File: src/rtl/rob_retire_pkg.sv
// Shared widths, FSM states and entry flags
// for the reorder buffer / retire unit.
package rob_retire_pkg;

  function automatic int a_width(input int n);
    return (n > 1) ? $clog2(n) : 1;
  endfunction

  function automatic int p_width(input int n);
    return (n > 1) ? $clog2(n) : 1;
  endfunction

  function automatic int t_width(input int n);
    return (n > 1) ? $clog2(n) : 1;
  endfunction

  typedef enum logic [1:0] {
    RUN  = 2'd0,
    RB   = 2'd1,
    WALK = 2'd2
  } rob_state_e;

  typedef struct packed {
    logic valid;
    logic done;
    logic mispred;
    logic has_rd;
  } rob_flags_t;

endpackage

File: src/rtl/rob_entry_array.sv
// ROB entry storage: alloc write, completion set,
// head read, tail-1 read and a single clear port.
module rob_entry_array
  import rob_retire_pkg::*;
#(
  parameter int N = 32,
  parameter int A = 5,
  parameter int P = 8,
  parameter int T = 5
) (
  input  logic         clk,
  input  logic         rst,
  input  logic         wr_en,
  input  logic [T-1:0] wr_idx,
  input  logic         wr_has_rd,
  input  logic [A-1:0] wr_arch,
  input  logic [P-1:0] wr_phys,
  input  logic [P-1:0] wr_oldphys,
  input  logic         set_en,
  input  logic [T-1:0] set_idx,
  input  logic         set_mispred,
  input  logic [T-1:0] hd_idx,
  output rob_flags_t   hd_flags,
  output logic [A-1:0] hd_arch,
  output logic [P-1:0] hd_phys,
  output logic [P-1:0] hd_oldphys,
  input  logic [T-1:0] tl_idx,
  output logic         tl_has_rd,
  output logic [P-1:0] tl_phys,
  input  logic         clr_en,
  input  logic [T-1:0] clr_idx
);

  rob_flags_t   flags   [N];
  logic [A-1:0] arch_q  [N];
  logic [P-1:0] phys_q  [N];
  logic [P-1:0] old_q   [N];

  // Flags: clear beats a late completion on the same slot.
  always_ff @(posedge clk or negedge rst) begin
    if (!rst) begin
      for (int i = 0; i < N; i++) flags[i] <= '0;
    end else begin
      if (set_en && flags[set_idx].valid) begin
        flags[set_idx].done    <= 1'b1;
        flags[set_idx].mispred <= set_mispred;
      end
      if (clr_en) flags[clr_idx] <= '0;
      if (wr_en)
        flags[wr_idx] <= '{1'b1, 1'b0, 1'b0, wr_has_rd};
    end
  end

  // Payload is only meaningful while the valid flag is set.
  always_ff @(posedge clk) begin
    if (wr_en) begin
      arch_q[wr_idx] <= wr_arch;
      phys_q[wr_idx] <= wr_phys;
      old_q[wr_idx]  <= wr_oldphys;
    end
  end

  assign hd_flags   = flags[hd_idx];
  assign hd_arch    = arch_q[hd_idx];
  assign hd_phys    = phys_q[hd_idx];
  assign hd_oldphys = old_q[hd_idx];
  assign tl_has_rd  = flags[tl_idx].has_rd;
  assign tl_phys    = phys_q[tl_idx];

endmodule

File: src/rtl/rob_retire.sv
// In-order ROB: allocate, out-of-order completion,
// in-order retire and post-mispredict walk-back.
module rob_retire
  import rob_retire_pkg::*;
#(
  parameter int ARCHFILE_SIZE = 32,
  parameter int PHYSFILE_SIZE = 256,
  parameter int ROB_SIZE      = 32,
  localparam int A = a_width(ARCHFILE_SIZE),
  localparam int P = p_width(PHYSFILE_SIZE),
  localparam int T = t_width(ROB_SIZE)
) (
  input  logic         clk,
  input  logic         rst,
  input  logic         alloc_valid,
  output logic         alloc_ready,
  input  logic         alloc_has_rd,
  input  logic [A-1:0] alloc_arch_wr,
  input  logic [P-1:0] alloc_phys,
  input  logic [P-1:0] alloc_oldphys,
  output logic [T-1:0] alloc_tag,
  input  logic         cmpl_valid,
  input  logic [T-1:0] cmpl_tag,
  input  logic         cmpl_mispredict,
  output logic         rob_update,
  output logic [A-1:0] arch_rob_update,
  output logic [P-1:0] arch_rob_nonspec_phys,
  output logic         rollback,
  output logic         free_valid,
  output logic [P-1:0] free_phys,
  output logic         rob_empty,
  output logic [T:0]   rob_count
);

  rob_state_e   state, state_nx;
  logic [T:0]   head, tail, tail_m1, count;
  logic         full, retire, walk_go;
  logic         alloc_fire, set_en, clr_en;
  logic [T-1:0] clr_idx;
  rob_flags_t   hd_flags;
  logic [A-1:0] hd_arch;
  logic [P-1:0] hd_phys, hd_oldphys, tl_phys;
  logic         tl_has_rd;

  assign count     = tail - head;
  assign tail_m1   = tail - (T+1)'(1);
  assign full      = (count == (T+1)'(ROB_SIZE));
  assign rob_count = count;
  assign rob_empty = (count == '0);
  assign alloc_tag = tail[T-1:0];

  rob_entry_array #(
    .N(ROB_SIZE), .A(A), .P(P), .T(T)
  ) u_arr (
    .clk         (clk),
    .rst         (rst),
    .wr_en       (alloc_fire),
    .wr_idx      (tail[T-1:0]),
    .wr_has_rd   (alloc_has_rd),
    .wr_arch     (alloc_arch_wr),
    .wr_phys     (alloc_phys),
    .wr_oldphys  (alloc_oldphys),
    .set_en      (set_en),
    .set_idx     (cmpl_tag),
    .set_mispred (cmpl_mispredict),
    .hd_idx      (head[T-1:0]),
    .hd_flags    (hd_flags),
    .hd_arch     (hd_arch),
    .hd_phys     (hd_phys),
    .hd_oldphys  (hd_oldphys),
    .tl_idx      (tail_m1[T-1:0]),
    .tl_has_rd   (tl_has_rd),
    .tl_phys     (tl_phys),
    .clr_en      (clr_en),
    .clr_idx     (clr_idx)
  );

  // State register.
  always_ff @(posedge clk or negedge rst) begin
    if (!rst) state <= RUN;
    else      state <= state_nx;
  end

  // Next state: a walk ends on its last squashed entry.
  always_comb begin
    state_nx = state;
    unique case (state)
      RUN:  if (retire && hd_flags.mispred) state_nx = RB;
      RB:   state_nx = WALK;
      WALK: if (tail == head || tail_m1 == head)
              state_nx = RUN;
      default: state_nx = RUN;
    endcase
  end

  // Per-state control decode.
  always_comb begin
    alloc_ready = 1'b0;
    retire      = 1'b0;
    walk_go     = 1'b0;
    set_en      = 1'b0;
    if (state == RUN) begin
      alloc_ready = !full;
      retire      = hd_flags.valid & hd_flags.done;
      set_en      = cmpl_valid;
    end
    if (state == WALK) walk_go = (tail != head);
    alloc_fire = alloc_valid & alloc_ready;
    clr_en     = retire | walk_go;
    clr_idx    = retire ? head[T-1:0] : tail_m1[T-1:0];
  end

  // Head advances on retire; tail on alloc or walk-back.
  always_ff @(posedge clk or negedge rst) begin
    if (!rst) begin
      head <= '0;
      tail <= '0;
    end else begin
      if (retire) head <= head + (T+1)'(1);
      if (walk_go)         tail <= tail_m1;
      else if (alloc_fire) tail <= tail + (T+1)'(1);
    end
  end

  // Registered commit, rollback and free strobes.
  always_ff @(posedge clk or negedge rst) begin
    if (!rst) begin
      rob_update            <= 1'b0;
      arch_rob_update       <= '0;
      arch_rob_nonspec_phys <= '0;
      rollback              <= 1'b0;
      free_valid            <= 1'b0;
      free_phys             <= '0;
    end else begin
      rob_update            <= retire & hd_flags.has_rd;
      arch_rob_update       <= retire ? hd_arch : '0;
      arch_rob_nonspec_phys <= retire ? hd_phys : '0;
      rollback              <= (state == RB);
      free_valid            <= (retire & hd_flags.has_rd)
                             | (walk_go & tl_has_rd);
      free_phys             <= retire  ? hd_oldphys :
                               walk_go ? tl_phys    : '0;
    end
  end

endmodule

File: config.mk
export PLATFORM = asap7
export DESIGN_NAME = rob_retire
export DESIGN_NICKNAME = d
export VERILOG_FILES = /design/src/rtl/rob_retire_pkg.sv /design/src/rtl/rob_entry_array.sv /design/src/rtl/rob_retire.sv
export SDC_FILE = /design/constraint.sdc
export NUM_CORES = 1
export LEC_CHECK = 0
export BUFFER_PORTS_ARGS = -buffer_cell BUFx2_ASAP7_75t_R
export CAP_MARGIN = 15
export CELL_PAD_IN_SITES_DETAIL_PLACEMENT = 1
export CELL_PAD_IN_SITES_GLOBAL_PLACEMENT = 1
export CORE_MARGIN = 2
export CORE_UTILIZATION = 51
export CORNER = TC
export CTS_CLUSTER_DIAMETER = 50
export DETAILED_ROUTE_END_ITERATION = 7
export PLACE_DENSITY_LB_ADDON = 0.15
export SLEW_MARGIN = 5
export SYNTH_ARGS = -nofsm -noshare
export SYNTH_HDL_FRONTEND = slang
export SYNTH_SLANG_ARGS = --single-unit
File: constraint.sdc
# times in ps, capacitances in fF
create_clock -name clk -period 700 [get_ports clk]
set_input_delay 175 -clock clk [delete_from_list [all_inputs] [get_ports clk]]
set_output_delay 175 -clock clk [all_outputs]
set_load 10 [all_outputs]
==> flow_summary.toml, run 1 <==
[finish]
mostFrequentLayoutCells = "759 x OA21x2, 672 x DFFHQNx1, 609 x INVx1"
final_common_cell = "OA21x2"
diodes = 0
nets = 5354
instances_no_fill = 5698
area_growth_pct = 2.260
drive_gt1_share_pct = 31.52
multi_input_area_um2 = 346.2
nFillCells = 9041
stdcell_area_um2 = 688.7
regArea_um2 = 258.9

[clock_tree]
clk_latency_ps = 111
postCtsSetupBuffers = 0
clkTransAtPathRegs_ps = 19
numCtsBuffers = 49
post_cts_resize_count = 0
cts_root_buf = "BUFx8"
htree_levels = 2
cts_buffer_depth = 3
holdBufCountCts = 0
cts_tree = "built"
cts.sinks = 838

[routing]
finalWirelength_mm = 20.77
num_vias = 52590
wl_m2_mm = 7.595
dr_wl_m3_mm = 10.29
drt_pass1_iterations = 7
ant_nets = 0
dr.first_iter.drc_count = 1335
drc = 0
vias_per_cell = 9.229
m4_length_mm = 2.500
wl_per_cell_um = 3.644

[yosys]
async_flop_share_pct = 19.81
yosysWarnings = 1
synth_area_um2 = 673.5
synthCells = 5491
synth_ff_type = "DFFHQNx1"
seq_area_frac_synth_pct = 38.44
synth_cell_types = 41
ys_top_cells_by_area = "DFFHQNx1 29%, OA21x2 12%, DFFASRHQNx1 9.3%"
syn_avg_cell_area_um2 = 0.1227
postSynthRegisterBits = 838
synth_area_leader_cell = "DFFHQNx1"
synth_top_area_share_pct = 29.09

[global_route]
grt_overflow = 0
grt_usage_pct = 14.69
first_global_vias = 45810
grt_max_degree = 170
grt_pass1_wl_mm = 29.26

[sta]
final_max_slew_viol_count = 5
setup_violations = 0
finalClockSkew_ps = 13.26
finalWorstPathRequiredPeriod_ps = 666.1
fin_crit_sh_pct = 95.16
max_slew_margin_pct = -0.5252
max_freq_mhz = 1501
rsz0062_at_grt = "no"
worstMarginPinSlew_ps = 321.7
hold_violations = 0
fin_tns_setup_ps = 0

[pwr]
power_density_nw_per_um2 = 13110
power_frac_comb_pct = 54.0
p_leak_nw = 574.6
intPower_w = 0.005449
swShare_pct = 39.65
seq_power_share_pct = 33.1
ir_worst_vdd_uv = 6667
p_clk_share_pct = 12.9
p_switching_w = 0.003581

[critical_path]
end_kind = "primary output"
crit_required_ps = 525
crit_fanout = 48
arrival_ps = 491
crit_chain = "BUFx6f > XOR2x2 > OR5x1 > AO211x2 > OA21x2 > OR4x1 > AND3x1 > BUFx2"
critical-path-max-stage-delay_ps = 75
setup.worst_path.start_class = "flip-flop"
crit_type = "flip-flop to primary output"
slowest_stage = "DFFASRHQNx1"

[place]
placedCellCount = 5604
gp_congestion = 0.6006
hpwl_mm = 12.12
placed_cell_area_um2 = 665.6
port-buffer-count = 68

[die]
die-area_um2 = 1627
core_region_area_um2 = 1313
initial_core_util_pct = 51.30
num_rows = 134
dieWidth_um = 40.34
fp.dieH_um = 40.34
ioPinCount = 69

[worst_hold_path]
min_path_type = "flip-flop to flip-flop"

[status]
status = "finished with violations"
violations = "max-slew violations"

[run]
cap_violations = 0
==> path summary, 6_finish.rpt <==
kind                                                   start                           end  slack (ps)  cells past startpoint
worst min register to register  u_arr.old_q[24][4]$_DFFE_PP_  u_arr.old_q[24][4]$_DFFE_PP_          66                      2
worst min-delay path            u_arr.old_q[24][4]$_DFFE_PP_  u_arr.old_q[24][4]$_DFFE_PP_          66                      2
min in group asynchronous                                rst     u_arr.flags[73]$_DFF_PN0_          70                      1
max in group asynchronous                                rst  arch_rob_update[0]$_DFF_PN0_         465                      2
worst max register to register           tail[4]$_DFFE_PN0P_  u_arr.old_q[23][7]$_DFFE_PP_          48                      9
worst max-delay path                     head[1]$_DFFE_PN0P_                   alloc_ready          34                      8
==> cells in the mapped netlist (3+ instances only) <==
cell,n
AO211x2,12
NAND2x1,600
INVx1,614
OR4x1,24
DFFHQNx1,672
AOI21x1,10
OAI21x1,179
OR5x1,3
AND2x2,19
DFFASRHQNx1,166
BUFx3,36
INVx2,3
BUFx6f,3
AND4x1,38
AO21x1,326
XNOR2x2,22
AOI211x1,3
AO32x1,12
XOR2x2,8
OA21x2,759
BUFx2,513
AO22x2,8
BUFx4f,3
OAI22x1,22
OA22x2,3
AO22x1,27
OR3x1,583
OR2x2,66
AO221x1,9
AND3x1,173
OA211x2,510
NOR2x1,48
NOR2x2,6
==> cell type report <==
type,instances,share of cell area (%)
clock buffer,75,2.881
clock inverter,17,0.3514
inverter,617,3.942
multi-input combinational,3480,50.27
sequential,838,37.59
tap,336,1.423
tie,166,1.054
timing repair buffer,169,2.492
==> power groups by stage <==
stage	combinational (W)	sequential (W)	clock (W)
global route	0.00502	0.00302	0.00120
detailed placement	0.00478	0.00304	0
CTS	0.00480	0.00299	0.00116
floorplan	0.00420	0.00298	0
finish	0.00487	0.00299	0.00116
global placement	0.00474	0.00303	0
==> stage by stage <==
step / hold slack [ps] / util, % / power, W / setup slack [ps]
finish: 66.43 / 52.46 / 0.009030 / 33.88
global route: 68.22 / 52.46 / 0.009250 / 16.98
CTS: 66.71 / 52.39 / 0.008951 / 26.85
detailed placement: 66.65 / 50.70 / 0.007824 / 120.5
global placement: 66.01 / 50.70 / 0.007778 / 123.2
floorplan: 65.23 / - / 0.007173 / 95.33
==> registers in the layout, indices dropped and copies added, names as in the netlist <==
signal and count:
free_phys 8, u_arr.arch_q 160, u_arr.phys_q 256, rollback 1, arch_rob_update 5, tail 6
head 6, u_arr.old_q 256, rob_update 1, state 2, u_arr.flags 128, free_valid 1
arch_rob_nonspec_phys 8
==> worst max-delay path: cells and delay by family, from the launching register on <==
| kind | cells | cell delay, ps |
|---|---|---|
| AND/OR/NAND/NOR | 3 | 132 |
| flip-flops | 1 | 75 |
| XOR/XNOR | 1 | 38 |
| AO/OA/AOI/OAI | 2 | 48 |
| buffers and inverters | 2 | 81 |
==> cell families after synthesis <==
| kind of cell | share of synthesized area (%) |
|---|---|
| compound gates | 30.15 |
| xor+xnor | 0.7144 |
| fa+ha+maj | 0.04979 |
| buf+inv | 10.15 |
| flops | 38.44 |
| other cells | 0.006494 |
| simple gates | 20.49 |
==> per-layer routing <==
layer  vias up  global-route usage (%)  part of all wire, %
M1       18250                       -                    -
M2       30430                   34.63                   37
M3        3638                   31.20                   50
M4         272                   3.411                   12
M5           2                   1.843                  1.8
M6           0                       0                0.024
M7           -                       0                    0
Power figures use the tool's default switching activity.
==> run 2: changes to the inputs <==
Settings changed: RECOVER_POWER set to 50.
==> run 2 against run 1 <==
The flow still finishes with violations (max-slew violations). Combinational power about the same. Worst setup slack got worse by 4.9 ps. Cell area shrank 0.16%. Clock skew increased by 1.1 ps. Hold slack improved by 0.070 ps. Critical path type is now flip-flop to flip-flop. Largest cell class unchanged.
==> flow_summary.toml, run 2 (synthesis gave the netlist of run 1 again) <==
[finish]
area_growth_pct = 2.100
finish.utilization_pct = 52.38
final_common_cell = "OA21x2"
drive_gt1_share_pct = 31.39
instances_no_fill = 5698
mostFrequentLayoutCells = "759 x OA21x2, 672 x DFFHQNx1, 612 x INVx1"
nets = 5354
reg_top3 = "u_arr.old_q (256), u_arr.phys_q (256), u_arr.arch_q (160)"
diodes = 0
stdcell_area_um2 = 687.7

[clock_tree]
clk_latency_ps = 111
postCtsSetupBuffers = 0
cts_tree = "built"
post_cts_resize_count = 0
cts_buffer_depth = 3
holdBufCountCts = 0
numCtsBuffers = 49
cts.sinks = 838
cts_root_buf = "BUFx8"
clkTransAtPathRegs_ps = 17
htree_levels = 2

[global_route]
grt_usage_pct = 14.69
grt_overflow = 0
grt_pass1_wl_mm = 29.26
first_global_vias = 45810
grt_max_degree = 170

[critical_path]
crit_type = "flip-flop to flip-flop"
crit_chain = "INVx1 > NAND2x1 > AO31x2 > AO221x1 > AND4x1 > OR3x1 > BUFx3 > BUFx2 > OA21x2 > AO21x1"
crit_fanout = 40
critical-path-max-stage-delay_ps = 119
end_kind = "flip-flop"
crit_family = "buffers and inverters"
setup.worst_path.start_class = "flip-flop"
cp.buffers_inverters = 3
slowest_stage = "BUFx2"
arrival_ps = 760
crit_required_ps = 789

[place]
placedCellCount = 5604
gp_congestion = 0.6006
port-buffer-count = 68
hpwl_mm = 12.12
dp_slack_ps = 120.5
placed_cell_area_um2 = 665.6

[routing]
num_vias = 52410
finalWirelength_mm = 20.76
vias_per_cell = 9.198
dr.first_iter.drc_count = 1360
dr_wl_m3_mm = 10.29
ant_nets = 0
wl_m2_mm = 7.594
topRoutingLayerUsed = "M7"
drt_pass1_iterations = 4
wl_per_cell_um = 3.643
drc = 0
m4_length_mm = 2.503

[sta]
fin_tns_setup_ps = 0
max_freq_mhz = 1490
hold_violations = 0
rsz0062_at_grt = "no"
setup_slack_ps = 29.00
setup_violations = 0
fin_crit_sh_pct = 95.86
max_slew_margin_pct = -39.21
worstMarginPinSlew_ps = 445.5
final_max_slew_viol_count = 238
finalWorstPathRequiredPeriod_ps = 671.0
finalClockSkew_ps = 14.39

[die]
core_region_area_um2 = 1313
fp.dieH_um = 40.34
initial_core_util_pct = 51.30
dieWidth_um = 40.34
num_rows = 134
die-area_um2 = 1627
ioPinCount = 69

[status]
status = "finished with violations"
violations = "max-slew violations"

[pwr]
p_leak_nw = 572.3
ir_worst_vdd_uv = 6644
power_density_nw_per_um2 = 13110

[run]
cap_violations = 0

[worst_hold_path]
min_path_type = "flip-flop to flip-flop"
==> run 2: changes by cell type in the layout (fill, tap and decap cells not counted), moves of 2 or more <==
cell / before / now
NOR2x1: 48 / 52
INVx2: 6 / 4
BUFx3: 60 / 48
NOR2x2: 6 / 2
BUFx6f: 33 / 27
INVx1: 609 / 612
BUFx2: 72 / 92
==> run 2: cell type report <==
cell class / instances / area [µm²]
Tap cell: 336 / 9.798
Multi-Input combinational cell: 3480 / 346.0
Clock buffer: 75 / 19.84
Tie cell: 166 / 7.261
Timing Repair Buffer: 169 / 16.37
Sequential cell: 838 / 258.9
Inverter: 617 / 27.09
Clock inverter: 17 / 2.420
Fill cell: 9052 / 625.2
==> run 2: worst paths after layout <==
check | start | to | slack [ps] | cells after the start
min | u_arr.old_q[24][4]$_DFFE_PP_ | u_arr.old_q[24][4]$_DFFE_PP_ | 67 | 2
min in group asynchronous | rst | u_arr.flags[73]$_DFF_PN0_ | 102 | 1
min reg2reg | u_arr.old_q[24][4]$_DFFE_PP_ | u_arr.old_q[24][4]$_DFFE_PP_ | 67 | 2
max | tail[2]$_DFFE_PN0P_ | u_arr.old_q[4][2]$_DFFE_PP_ | 29 | 10
max in group asynchronous | rst | arch_rob_update[0]$_DFF_PN0_ | 308 | 2
max reg2reg | tail[2]$_DFFE_PN0P_ | u_arr.old_q[4][2]$_DFFE_PP_ | 29 | 10
==> run 2: metrics by stage <==
stage	power (W)	hold WS [ps]
2_1_floorplan	0.007173	65.23
3_3_place_gp	0.007778	66.01
3_5_place_dp	0.007824	66.65
4_1_cts	0.008951	66.71
5_1_grt	0.009237	68.34
6_report	0.009017	66.50
==> run 2: worst min-delay path, delay by kind of cell (launching register included) <==
family | cells | cell delay (ps)
compound gates | 2 | 26
flops | 1 | 55
==> run 2: power by group <==
| part | total (W) | switching (W) | internal (W) |
|---|---|---|---|
| registers | 0.00299 | 0.000443 | 0.00255 |
| logic | 0.00486 | 0.00258 | 0.00228 |
| clock network | 0.00116 | 0.000554 | 0.000610 |
==> run 2: per-layer routing <==
| layer | global-route usage, % | up-vias |
|---|---|---|
| M1 | - | 18250 |
| M2 | 34.63 | 30280 |
| M3 | 31.20 | 3618 |
| M4 | 3.411 | 256 |
| M5 | 1.843 | 8 |
| M6 | 0 | 4 |
| M7 | 0 | - |
